<file path="src/rtl/state_pkg.sv">
// Shared state encoding for the job FSM: the sequencer, the state register owner
// and any downstream decode logic all import these codes.
package state_pkg;

    localparam int STATE_W = 4;

    localparam logic [STATE_W-1:0] ST_IDLE    = 4'h0;
    localparam logic [STATE_W-1:0] ST_LOAD    = 4'h1;
    localparam logic [STATE_W-1:0] ST_COMPUTE = 4'h2;
    localparam logic [STATE_W-1:0] ST_STORE   = 4'h3;
    localparam logic [STATE_W-1:0] ST_DONE    = 4'h4;
    localparam logic [STATE_W-1:0] ST_ERROR   = 4'hF;

    // Busy covers every state that belongs to an active job.
    function automatic logic is_busy(input logic [STATE_W-1:0] s);
        return (s == ST_LOAD) || (s == ST_COMPUTE) || (s == ST_STORE) || (s == ST_DONE);
    endfunction

endpackage

</file>
<file path="src/rtl/dwell_counter.sv">
// Saturating dwell counter: counts cycles spent in the current state and restarts
// from zero whenever the state is about to change.
module dwell_counter #(
    parameter int CNT_W = 8
) (
    input  logic             clk,
    input  logic             reset,
    input  logic             i_clr,
    output logic [CNT_W-1:0] o_count
);

    logic [CNT_W-1:0] r_count;

    // NOTE: sequential state uses non-blocking assignments and a synchronous reset
    // sampled only on the clock edge, so reset never appears in the sensitivity list.
    always_ff @(posedge clk) begin
        if (reset) begin
            r_count <= '0;
        end else if (i_clr) begin
            r_count <= '0;
        end else if (r_count != '1) begin
            r_count <= r_count + 1'b1;
        end
    end

    assign o_count = r_count;

endmodule

</file>
<file path="src/rtl/state_sequencer.sv">
// Next-state controller for the job FSM: computes next_state from the fed-back
// current_state, handshakes and dwell/pending registers, and decodes Moore strobes.
module state_sequencer
    import state_pkg::*;
#(
    parameter int COMPUTE_CYCLES = 8,
    parameter int TIMEOUT        = 255,
    parameter int CNT_W          = 8
) (
    input  logic               clk,
    input  logic               reset,
    input  logic [STATE_W-1:0] current_state,
    input  logic               start,
    input  logic               load_ack,
    input  logic               store_ack,
    input  logic               clear,
    output logic [STATE_W-1:0] next_state,
    output logic               load_en,
    output logic               compute_en,
    output logic               store_en,
    output logic               done,
    output logic               error,
    output logic               busy
);

    localparam logic [CNT_W-1:0] TIMEOUT_LAST = CNT_W'(TIMEOUT - 1);
    localparam logic [CNT_W-1:0] COMPUTE_LAST = CNT_W'(COMPUTE_CYCLES - 1);

    logic [CNT_W-1:0] w_cnt;
    logic             w_state_change;
    logic             w_job_entry;
    logic             r_pending;

    dwell_counter #(.CNT_W(CNT_W)) u_dwell (
        .clk     (clk),
        .reset   (reset),
        .i_clr   (w_state_change),
        .o_count (w_cnt)
    );

    // NOTE: every combinational output gets a default first so no path can infer a latch.
    always_comb begin
        next_state = ST_IDLE;
        if (!reset && !clear) begin
            unique case (current_state)
                ST_IDLE:    next_state = (start || r_pending) ? ST_LOAD : ST_IDLE;
                ST_LOAD:    next_state = load_ack ? ST_COMPUTE :
                                         (w_cnt == TIMEOUT_LAST) ? ST_ERROR : ST_LOAD;
                ST_COMPUTE: next_state = (w_cnt == COMPUTE_LAST) ? ST_STORE : ST_COMPUTE;
                ST_STORE:   next_state = store_ack ? ST_DONE :
                                         (w_cnt == TIMEOUT_LAST) ? ST_ERROR : ST_STORE;
                ST_DONE:    next_state = (start || r_pending) ? ST_LOAD : ST_IDLE;
                ST_ERROR:   next_state = ST_ERROR;
                default:    next_state = ST_IDLE;
            endcase
        end
    end

    assign w_state_change = (next_state != current_state);
    assign w_job_entry    = ((current_state == ST_IDLE) || (current_state == ST_DONE)) &&
                            (next_state == ST_LOAD);

    // One-deep job queue: a start seen mid-job is remembered, further ones are dropped.
    always_ff @(posedge clk) begin
        if (reset || clear) begin
            r_pending <= 1'b0;
        end else if (w_job_entry) begin
            r_pending <= 1'b0;
        end else if (start && ((current_state == ST_LOAD) ||
                               (current_state == ST_COMPUTE) ||
                               (current_state == ST_STORE))) begin
            r_pending <= 1'b1;
        end
    end

    always_comb begin
        load_en    = (current_state == ST_LOAD);
        compute_en = (current_state == ST_COMPUTE);
        store_en   = (current_state == ST_STORE);
        done       = (current_state == ST_DONE);
        error      = (current_state == ST_ERROR);
        busy       = is_busy(current_state);
    end

endmodule

</file>
<file path="config.mk">
export PLATFORM = asap7
export DESIGN_NAME = state_sequencer
export DESIGN_NICKNAME = d
export VERILOG_FILES = /design/src/rtl/state_pkg.sv /design/src/rtl/dwell_counter.sv /design/src/rtl/state_sequencer.sv
export SDC_FILE = /design/constraint.sdc
export NUM_CORES = 1
export LEC_CHECK = 0
export BUFFER_PORTS_ARGS = -buffer_cell BUFx2_ASAP7_75t_R
export CAP_MARGIN = 10
export CORE_UTILIZATION = 54
export CORNER = BC
export DETAILED_ROUTE_END_ITERATION = 12
export PLACE_DENSITY_LB_ADDON = 0.15
export SLEW_MARGIN = 30
export SYNTH_ARGS = -nofsm -noshare
export SYNTH_HDL_FRONTEND = slang
export SYNTH_SLANG_ARGS = --single-unit
</file>
<file path="constraint.sdc">
# times in ps, capacitances in fF
create_clock -name clk -period 255 [get_ports clk]
set_clock_uncertainty 10 [all_clocks]
set_input_delay 12.75 -clock clk [delete_from_list [all_inputs] [get_ports clk]]
set_output_delay 12.75 -clock clk [all_outputs]
set_load 2 [all_outputs]
</file>
# Yosys cells after proc, flatten, opt, wreduce, memory -nomap -nowiden
# Index checks and enable logic that the tools add are counted.
op_classes:
  add_sub_neg: 1
  n_eq_ne: 10
  n_mux: 8
  n_reduce_logical: 15
ops:
  columns: ["op", "n"]
  rows:
  - ["4-bit 2-to-1 mux", 5]
  - ["4-bit one-hot mux with 5 select lines", 1]
  - ["8-bit by 1-bit adder with 8-bit output (second input constant)", 1]
  - ["4-bit by 1-bit equality test with 1-bit output (second input constant)", 2]
  - ["4-bit by 2-bit equality test with 1-bit output (second input constant)", 2]
  - ["8-bit by 3-bit equality test with 1-bit output (second input constant)", 1]
  - ["8-bit equality test (second input constant)", 1]
  - ["8-bit inequality test (second input constant)", 1]
  - ["1-bit logical OR", 6]
  - ["2-bit OR reduction", 3]
  - ["4-bit by 3-bit equality test with 1-bit output (second input constant)", 1]
  - ["4-bit equality test (second input constant)", 1]
  - ["4-bit logical NOT", 1]
  - ["4-bit inequality test", 1]
  - ["1-bit logical AND", 3]
  - ["1-bit logical NOT", 2]
  - ["1-bit 2-to-1 mux", 2]
totals:
  ff_bits: 9
  out_inout_bits: 10
  word_cells: 36

# Longest topological paths before layout
# Gate-level depths: netlist (run 1).
logic_depth:
  word_depth: 8
  depth_mapped: 9

# Hierarchy
# From an unflattened synthesis (run 1), not the netlist that was laid out.
unflattened:
  hier_cells: 100
  area_unflattened_um2: 11.416
by_module_without_submodules:
  columns: ["mod", "n_inst", "cells_each", "area_each_um2", "seq_area_each_um2"]
  rows:
  - ["state_sequencer", 1, 58, 5.759, 0.292]
  - ["dwell_counter", 1, 42, 5.657, 2.333]

# Least setup slack after synthesis (run 1)
# Ideal clock, no wire load.
synth_path:
  kind: "reg-to-reg"
  startpoint: "register u_dwell.r_count[5] (netlist: u_dwell.o_count[5])"
  endpoint: "register u_dwell.r_count[5] (netlist: u_dwell.o_count[5])"
  t_arrival_ps: 202.1
  required_ps: 229.6
  slack_ps: 27.5
  stages_incl_launch_ff: 7
  path_buffers: 0
  synth_period_minus_slack_ps: 227.5
  cell_sequence: "DFFHQNx1 -> OR4x1 -> OR4x2 -> NAND2x2 -> AND3x1 -> OA22x2 -> AND4x2"
synth_via:
  elab_chain_len: 7
  word_cells_on_any_way: 13
  classes_between: "add/sub (1); eq/ne (4); mux (7); reduce/logical (1)"
synth_lines:
  columns: ["item", "line_no", "rtl"]
  rows:
  - ["from (decl)", "dwell_counter.sv:12", "logic [CNT_W-1:0] r_count;"]
  - ["from (signal assigned)", "dwell_counter.sv:22", "r_count <= r_count + 1'b1;"]
  - ["8-bit equality test", "state_sequencer.sv:48, state_sequencer.sv:51", null]
  - ["4-bit 2-to-1 mux (on tied branches)", "state_sequencer.sv:48, state_sequencer.sv:51", null]
  - ["4-bit 2-to-1 mux (on tied branches)", "state_sequencer.sv:47, state_sequencer.sv:50", null]
  - ["4-bit one-hot mux with 5 select lines", "state_sequencer.sv:45", "unique case (current_state)"]
  - ["4-bit 2-to-1 mux", "state_sequencer.sv:44", "if (!reset && !clear) begin"]
  - ["4-bit inequality test", "state_sequencer.sv:59", "assign w_state_change = (next_state != current_state);"]
  - ["2-bit OR reduction (no line)", null, null]
# Parallel ways exist; a longest one is shown, timed or not.
# A chain may end at the register's enable or synchronous reset.

# Final worst setup path (run 1)
layout_path:
  startpoint: "register u_dwell.r_count[4] (netlist: u_dwell.o_count[4])"
  endpoint: "output port next_state[1]"
layout_via:
  elab_chain_len: 5
layout_lines:
  columns: ["item", "line_no", "rtl"]
  rows:
  - ["8-bit equality test", "state_sequencer.sv:48", "(w_cnt == TIMEOUT_LAST) ? ST_ERROR : ST_LOAD;"]
  - ["4-bit 2-to-1 mux", "state_sequencer.sv:48", null]
  - ["4-bit 2-to-1 mux", "state_sequencer.sv:47", "ST_LOAD: next_state = load_ack ? ST_COMPUTE :"]
  - ["4-bit one-hot mux with 5 select lines", "state_sequencer.sv:45", null]
  - ["4-bit 2-to-1 mux", "state_sequencer.sv:44", null]
  - ["to (decl)", "state_sequencer.sv:17", "output logic [STATE_W-1:0] next_state,"]
# No other way between the ends.

==> run metrics, run 1 <==
Die X 6.60 µm; Buffers & Inverters on Critical Path 1; final core occ 0.710; number of global-route vias before repair 916; startpoint types flop; outcome finished clean; global-route wire length before repair 365 µm; reg-to-reg startpoint u_dwell.o_count[4]; Final Hold Fails 0; syn_nets 112; RePlAce Congestion 0.500; GRT Residual Overflow 0; Antenna Cells 0; max_slew headroom 0.851; Via density 6.17; sequential area share after synthesis 0.229; RSZ-0062 raised after global routing false; Post CTS Setup Buffer Count 0; Pleak 0.00872 µW; post-DR wirelength/cell 1.35 µm; htree depth 1; final WL 210 µm; Skew-Pair Late Insertion Delay 28 ps; Power Dens Cells 8550 nW/µm²; critical path depth 6; Yosys Warn Count 1; reg2reg end u_dwell.o_count[5]; Routed Antenna Nets 0; Critical Path AT 210 ps; TritonCTS sink count 9; reg2reg setup slack 30 ps; cell chain of the critical path OR4x1 > OR4x2 > NAND2x1 > AO22x1 > AND2x2 > BUFx2; slowest stage delay, CP 46 ps; FMAX 4.29 GHz; worst vdd ir 3.22 mV; DR iter-0 viols 8; # port buffers 19; DRC 0; clk slew on worst S/H paths 13 ps; core area 19.6 µm²; hpwl dp 178 µm; R2R depth 6; Crit-path slowest cell DFFHQNx1; Total GRT Usage 0.0652; syn_area_per_cell 0.112 µm²; Setup Crit Path Kind flop to output pin; Finish-stage setup viols 0; share of cells above drive strength 1 0.395; Die Y 6.60 µm; number of synthesized register bits 9; Final #Nets 135; Post-CTS Resized 0; Tightest Pin Transition 47.5 ps; DR vias 962; WP data required 232 ps; Layout area overhead 21.5%; synthesized cell area 11.4 µm²; largest net degree at the start of global routing 11; max-slew violations 0; Cells after Synth 102; period utilization 0.914; CP endpoint next_state[1]; I/O Pins 20; CP startpoint u_dwell.o_count[4]; Yosys cell types 29; Rows 16; Crit Path Max Fanout 4; max_cap viols 0; cts bufs inserted 3; family with the most delay on the worst path simple AND/OR/NAND/NOR gates; CTS tree done; cts hold-fix bufs 0; Hold Crit Class primary input to flop; Max clock buf depth 2; Root Driver BUFx2; Tmin final 233 ps; TritonRoute pass-1 iters 2; Die ar. 43.6 µm²; Initial Utilization 0.584; WHS 3.71 ps; Setup TNS Final 0 ps; crit end category output pin
==> cell usage after synthesis <==
master	number	area, µm²
OR4x1	2	0.204
OR5x1	1	0.117
OAI21x1	4	0.467
INVx1	12	0.525
AND2x2	3	0.262
OAI22x1	1	0.146
NAND2x2	2	0.292
OA22x2	1	0.146
BUFx3	1	0.0875
NAND2x1	6	0.525
NOR2x1	6	0.525
DFFHQNx1	9	2.62
AO22x1	1	0.131
OR4x2	1	0.117
AOI211x1	1	0.175
NOR3x1	2	0.321
OR2x2	4	0.350
BUFx6f	1	0.146
XNOR2x2	1	0.160
AND4x1	3	0.306
AND4x2	1	0.117
BUFx2	2	0.146
OR3x1	4	0.350
OA211x2	5	0.583
BUFx4f	1	0.117
AO21x1	5	0.437
AOI21x1	3	0.350
OA21x2	4	0.408
AND3x1	15	1.31
==> how the worst min path moves through the flow <==
| stage | start | endpoint | slack (ps) | depth (start not counted) |
|---|---|---|---|---|
| floorplan | start | r_pending | 22 | 2 |
| global placement | start | r_pending | 35 | 3 |
| detailed placement | start | r_pending | 36 | 3 |
| CTS | start | r_pending | 3 | 3 |
| global route | start | r_pending | 2 | 3 |
| finish | start | r_pending | 4 | 3 |
==> cell families (layout without fill, tap and decap cells) <==
group                     Yosys count  after routing  share of synthesized area
DFF                                 9              9                      0.229
buffers and inverters              17             39                     0.0892
and+or+nand+nor                    50             50                      0.419
xor gates and xnor gates            1              1                     0.0140
AOI/OAI and AO/OA                  25             25                      0.248
==> placed cells by master (no fill, tap or decap) <==
cell | netlist | layout
AND2x2 | 3 | 3
AND3x1 | 15 | 15
AND4x1 | 3 | 3
AND4x2 | 1 | 1
AO21x1 | 5 | 5
AO22x1 | 1 | 1
AOI211x1 | 1 | 1
AOI21x1 | 3 | 3
BUFx2 | 2 | 23
BUFx3 | 1 | 4
DFFHQNx1 | 9 | 9
INVx1 | 12 | 12
NAND2x1 | 6 | 6
NAND2x2 | 2 | 2
NOR2x1 | 6 | 6
NOR3x1 | 2 | 2
OA211x2 | 5 | 5
OA21x2 | 4 | 4
OA22x2 | 1 | 1
OAI21x1 | 4 | 4
OAI22x1 | 1 | 1
OR2x2 | 4 | 4
OR3x1 | 4 | 4
OR4x1 | 2 | 2
OR4x2 | 1 | 1
OR5x1 | 1 | 1
XNOR2x2 | 1 | 1
==> power by group <==
group          internal (µW)  total (µW)  switching [µW]
registers               53.6        53.8           0.246
clock network           20.7        39.2            18.5
logic                   11.4        25.8            14.5
==> state kept, by name (all words and copies together) (netlist names) <==
register         cells
r_pending            1
u_dwell.o_count      8
==> metal layers <==
metal | vias up | track usage | wire length [µm]
M1 | 404 | - | -
M2 | 493 | 0.144 | 85
M3 | 50 | 0.121 | 93
M4 | 15 | 0.0363 | 21
M5 | 0 | 0.0181 | 8
M6 | 0 | 0 | 0
M7 | - | 0 | 0
==> cell type report <==
cell class / instances / area [µm²]
inverter: 12 / 0.525
clock buffer: 4 / 0.292
tap: 32 / 0.933
multi-input combinational: 76 / 7.80
sequential: 9 / 2.62
timing repair buffer: 23 / 1.74
fill: 118 / 5.69
==> worst reg2reg max path, stage delays in order (launching register included) <==
cell and delay [ps]:
DFFHQNx1 46, OR4x1 37, OR4x2 40, NAND2x2 13, AND3x1 21, OA22x2 25
AND4x2 27
==> per-stage QoR <==
stage	setup slack (ps)	power, µW	std cells	cell area [µm²]
detailed placement	27.3	81.4	152	13.6
finish	22.0	119	156	13.9
global route	14.8	123	156	13.9
floorplan	27.5	74.7	102	11.4
CTS	22.2	120	156	13.9
global placement	29.4	81.3	152	13.6
Power figures use the tool's default switching activity.
==> run 2: changes to the inputs <==
- SYNTH_HIERARCHICAL: not set -> 1
- SYNTH_MINIMUM_KEEP_SIZE: not set -> 0
==> run metrics, run 2 <==
Hold Crit Class primary input to flop (unchanged); Skew-Pair Late Insertion Delay 29 ps (was 28 ps); core area 19.6 µm² (unchanged); TritonCTS sink count 9 (unchanged); Setup Crit Path Kind flop to flop (was flop to output pin); TritonRoute pass-1 iters 2 (unchanged); Routed Antenna Nets 0 (unchanged); routed wl M3 102 µm (was 93 µm); Tmin final 252 ps (was 233 ps); multi-input logic area 7.07 µm² (was 7.80 µm²); Power Dens Cells 9670 nW/µm² (was 8550 nW/µm²); RePlAce Congestion 0.488 (was 0.500); Top FF cell, synth DFFHQNx1 (unchanged); max FFs per register 8 (unchanged); Placed Area 13.7 µm² (was 13.6 µm²); Top Usage Layer GRT M2 (unchanged); hpwl dp 182 µm (was 178 µm); GR M3 Demand/Resource 0.127 (was 0.121); max_cap viols 0 (unchanged); Root Driver BUFx2 (unchanged); DR vias 987 (was 962); period utilization 0.987 (was 0.914); Critical Path AT 263 ps (was 210 ps); commonest non-fill, non-tap cell in the layout BUFx2 (unchanged); DRC 0 (unchanged); # fillers 125 (was 118); CP most frequent cell OR3x1; Tightest Pin Transition 62.4 ps (was 47.5 ps); Final Instance Area 14.4 µm² (was 13.9 µm²); CTS tree done (unchanged); cell taking the most area after synthesis DFFHQNx1 (unchanged); DR iter-0 viols 8 (unchanged); Crit-path slowest cell DFFHQNx1 (unchanged); Yosys cell types 30 (was 29); worst vdd ir 6.88 mV (was 3.22 mV); share of cells above drive strength 1 0.457 (was 0.395); Yosys Warn Count 33 (was 1); most common cell in the netlist INVx1 (was AND3x1); GRT Residual Overflow 0 (unchanged); Buffers & Inverters on Critical Path 1 (unchanged); M4 Resource Use GR 0.0366 (was 0.0363); Die Y 6.60 µm (about the same); Max clock buf depth 2 (unchanged); outcome finished clean (unchanged); Via density 6.21 (was 6.17); Antenna Cells 0 (unchanged); M2 global-route usage 0.142 (was 0.144); Finish-stage setup viols 0 (unchanged); RSZ-0062 raised after global routing true (was false); global-route wire length before repair 360 µm (was 365 µm); WP data required 266 ps (was 232 ps); post-synth top area share 0.230 (was 0.229); sequential area share after synthesis 0.230 (was 0.229); syn_nets 110 (was 112); Pleak 0.00980 µW (was 0.00872 µW); crit end category flop (was output pin); Die X 6.60 µm (about the same); asr flop ratio synth 0 (unchanged); I/O Pins 20 (unchanged); Layout area overhead 26.1% (was 21.5%); FF/Latch Area 2.62 µm² (unchanged); syn_area_per_cell 0.114 µm² (was 0.112 µm²); WHS 2.35 ps (was 3.71 ps); startpoint types flop (unchanged); Rows 16 (unchanged); max-slew violations 0 (unchanged); post-DR wirelength/cell 1.42 µm (was 1.35 µm); slowest stage delay, CP 42 ps (was 46 ps); Final Hold Fails 0 (unchanged); # port buffers 19 (unchanged); family with the most delay on the worst path simple AND/OR/NAND/NOR gates (unchanged); cell chain of the critical path INVx2 > AND4x1 > AND5x2 > OR3x1 > OA211x2 > OR3x1 > AO221x2 > OR2x2 > AOI21x1 > OA31x2 (was OR4x1 > OR4x2 > NAND2x1 > AO22x1 > AND2x2 > BUFx2); Initial Utilization 0.583 (was 0.584); clk slew on worst S/H paths 14 ps (was 13 ps); largest net degree at the start of global routing 10 (was 11); Final #Nets 138 (was 135); M4 wire len 23 µm (was 21 µm); number of global-route vias before repair 921 (was 916); most frequent cells in the layout BUFx2, INVx1, BUFx3 (was BUFx2, AND3x1, INVx1); M2 wire length 92 µm (was 85 µm); Cells after Synth 100 (was 102); largest cells by area after synthesis DFFHQNx1, BUFx6f, INVx1, AO21x1, OA211x2 (was DFFHQNx1, AND3x1, OA211x2, INVx1, NAND2x1); FMAX 3.97 GHz (was 4.29 GHz); final WL 225 µm (was 210 µm); Setup TNS Final 0 ps (unchanged); max_slew headroom 0.805 (was 0.851); Synth top cells by count INVx1, DFFHQNx1, AO21x1 (was AND3x1, INVx1, DFFHQNx1, NAND2x1, NOR2x1); Die ar. 43.5 µm² (was 43.6 µm²); cts bufs inserted 3 (unchanged); Total GRT Usage 0.0662 (was 0.0652); number of synthesized register bits 9 (unchanged); Crit Path Max Fanout 4 (unchanged); htree depth 1 (unchanged); synthesized cell area 11.4 µm² (about the same)
[run 2: cell types whose count changed after synthesis, moves of 2 or more]
cell / delta
INVx1: +5
AO21x1: +3
BUFx2: -2
BUFx6f: +5
AOI21x1: -2
AOI211x1: +2
OR4x1: +2
OR3x1: +2
OAI21x1: -3
OR5x2: +2
AND3x1: -10
NAND2x2: -2
[run 2: timing repair]
item,in CTS,in global routing
hold endpoints to repair,1,0
setup buffers,0,1
gates resized for setup,0,1
setup endpoints to repair,0,3
hold buffers,1,0
[run 2: kinds of logic (layout without fill, tap and decap cells)]
logic type	after synthesis	in the layout	synth area share
AO/OA/AOI/OAI	23	23	0.239
XOR/XNOR	1	1	0.0153
buffers and inverters	26	53	0.166
flip-flops	9	9	0.230
AND/OR/NAND/NOR	41	41	0.350
[run 2: worst min-delay path, cell delays in order]
cell	delay (ps)
BUFx2	11
NOR2x1	14
AND3x1	15
[run 2: metrics by stage]
stage          instances  setup WS, ps  total power [µW]   util
2_1_floorplan        100         -16.9              74.4      -
3_3_place_gp         153          5.45              78.2  0.700
3_5_place_dp         153          1.94              78.5  0.700
4_1_cts              158          5.04               139  0.727
5_1_grt              159        -0.651               143  0.734
6_report             159          3.34               139  0.734
[run 2: final timing paths]
path | slack [ps] | cells past startpoint | start | to
setup reg to reg | 3 | 10 | u_dwell/o_count[7] | u_dwell/o_count[4]
hold reg to reg | 44 | 2 | u_dwell/o_count[0] | u_dwell/o_count[1]
setup / recovery | 3 | 10 | u_dwell/o_count[7] | u_dwell/o_count[4]
hold / removal | 2 | 3 | clear | r_pending
[run 2: metal layers]
| layer | share of wire | up-vias |
|---|---|---|
| M4 | 0.10 | 10 |
| M5 | 0.031 | 0 |
| M3 | 0.45 | 60 |
| M6 | 0 | 0 |
| M7 | 0 | - |
| M1 | - | 399 |
| M2 | 0.41 | 518 |
[run 2: area by class of cell]
| cell class | instances | share of cell area |
|---|---|---|
| Sequential cell | 9 | 0.182 |
| Tap cell | 32 | 0.0648 |
| Inverter | 18 | 0.0578 |
| Clock buffer | 4 | 0.0314 |
| Multi-Input combinational cell | 65 | 0.491 |
| Timing Repair Buffer | 31 | 0.172 |
[run 2: power breakdown]
group | total (µW) | leakage (µW) | internal [µW] | switching [µW]
Combinational | 23.5 | 0.00795 | 11.2 | 12.4
Sequential | 53.7 | 0.00148 | 53.5 | 0.140
Clock | 61.9 | 0.000359 | 42.0 | 19.9
Total | 139 | 0.00980 | 107 | 32.4
==> run 3: changes to the inputs <==
- CORE_UTILIZATION: 54 -> 55
- clock period: 255 -> 290 ps (I/O delays scaled with it)
==> run metrics, run 3 (synthesis results as in run 2) <==
Root Driver BUFx2 (unchanged); DRC 0 (unchanged); clk slew on worst S/H paths 14 ps (about the same); Antenna Cells 0 (unchanged); Final Hold Fails 0 (unchanged); RSZ-0062 raised after global routing false (was true); Routed Antenna Nets 0 (unchanged); cts bufs inserted 3 (unchanged); number of global-route vias before repair 853 (was 921); TritonCTS sink count 9 (unchanged); hpwl dp 166 µm (was 182 µm); global-route wire length before repair 345 µm (was 360 µm); Max clock buf depth 2 (unchanged); reg-to-reg startpoint u_dwell/o_count[7] (unchanged); Rows 16 (unchanged); Via density 6.02 (was 6.21); Post-CTS Resized 0 (unchanged); M4 wire len 19 µm (was 23 µm); M2 wire length 90 µm (was 92 µm); DR vias 897 (was 987); WP data required 301 ps (was 266 ps); core area 19.4 µm² (was 19.6 µm²); largest net degree at the start of global routing 10 (unchanged); cts hold-fix bufs 0 (was 1); max FFs per register 8 (unchanged); Die Y 6.56 µm (was 6.60 µm); outcome finished clean (unchanged); Setup TNS Final 0 ps (unchanged); CP startpoint u_dwell/o_count[7] (unchanged); Die X 6.56 µm (was 6.60 µm); final WL 201 µm (was 225 µm); Final #Nets 128 (was 138); TritonRoute pass-1 iters 2 (unchanged); routed wl M3 84 µm (was 102 µm); max-slew violations 0 (unchanged); GRT Residual Overflow 0 (unchanged); max_slew headroom 0.811 (was 0.805); startpoint types flop (unchanged); Initial Utilization 0.590 (was 0.583); total power 121 µW (was 139 µW); commonest non-fill, non-tap cell in the layout BUFx2 (unchanged); crit end category flop (unchanged); # port buffers 19 (unchanged); Post CTS Setup Buffer Count 0 (unchanged); RePlAce Congestion 0.529 (was 0.488); WHS 0.644 ps (was 2.35 ps); Skew-Pair Late Insertion Delay 29 ps (about the same); Min-Delay Startpoint start (was clear); period utilization 0.939 (was 0.987); share of cells above drive strength 1 0.393 (was 0.457); Die ar. 43.0 µm² (was 43.5 µm²); I/O Pins 20 (unchanged); Total GRT Usage 0.0626 (was 0.0662); FMAX 3.67 GHz (was 3.97 GHz); Setup Crit Path Kind flop to flop (unchanged); Layout area overhead 16.3% (was 26.1%); Power Dens Cells 9090 nW/µm² (was 9670 nW/µm²); worst vdd ir 4.95 mV (was 6.88 mV); post-DR wirelength/cell 1.35 µm (was 1.42 µm); htree depth 1 (unchanged); Hold Crit Class primary input to flop (unchanged); Pleak 0.00827 µW (was 0.00980 µW); Finish-stage setup viols 0 (unchanged); DR iter-0 viols 24 (was 8); Tmin final 272 ps (was 252 ps); Critical Path AT 283 ps (was 263 ps); max_cap viols 0 (unchanged); most frequent cells in the layout BUFx2, INVx1, DFFHQNx1 (was BUFx2, INVx1, BUFx3); Tightest Pin Transition 60.5 ps (was 62.4 ps); Crit Path Max Fanout 4 (unchanged); CTS tree done (unchanged)
==> run 3: cell count changes in the layout (fill, tap and decap cells not counted) <==
cell / change
INVx1: +1
AND5x2: -1
BUFx2: -1
INVx2: -1
BUFx3: -8
AND5x1: +1
BUFx6f: -1
==> run 3: worst max-delay path: stages, from the launching register on <==
cell	delay (ps)
DFFHQNx1	47
INVx1	17
AND4x1	16
AND5x1	22
OR3x1	21
OA211x2	28
OR3x1	21
AO221x2	25
OR2x2	23
AOI21x1	11
OA31x2	22
==> run 3: path summary, 6_finish.rpt <==
kind | cells past startpoint | end | slack, ps
setup / recovery | 10 | u_dwell/o_count[4] | 18
hold / removal | 3 | r_pending | 0.6
setup reg to reg | 10 | u_dwell/o_count[4] | 18
hold reg to reg | 1 | u_dwell/o_count[6] | 36
==> run 3: cell type report <==
type | instances | area (µm²)
Multi-Input combinational cell | 65 | 6.90
Sequential cell | 9 | 2.62
Clock buffer | 4 | 0.452
Tap cell | 32 | 0.933
Inverter | 18 | 0.816
Timing Repair Buffer | 21 | 1.56
Fill cell | 112 | 6.08
==> run 3: routing by layer <==
layer | vias to the layer above | part of all wire | GRT usage
M2 | 444 | 0.45 | 0.149
M1 | 378 | - | -
M3 | 66 | 0.42 | 0.112
M6 | 0 | 0 | 0
M5 | 0 | 0.035 | 0.0152
M4 | 9 | 0.095 | 0.0297
M7 | - | 0 | 0
==> run 3: per-stage QoR <==
stage / utilization / cell area, µm² / cells / worst slack (ps)
floorplan: - / 11.4 / 100 / 12.3
global placement: 0.663 / 12.8 / 145 / 19.5
detailed placement: 0.663 / 12.8 / 145 / 15.3
CTS: 0.686 / 13.3 / 149 / 18.9
global route: 0.686 / 13.3 / 149 / 12.9
finish: 0.686 / 13.3 / 149 / 17.6
==> run 3: power breakdown <==
part | switching (µW) | internal, µW | total [µW] | leakage (µW)
Combinational | 10.5 | 9.08 | 19.6 | 0.00642
Sequential | 0.127 | 47.1 | 47.2 | 0.00148
Clock | 17.0 | 36.9 | 53.9 | 0.000359
Total | 27.6 | 93.1 | 121 | 0.00827
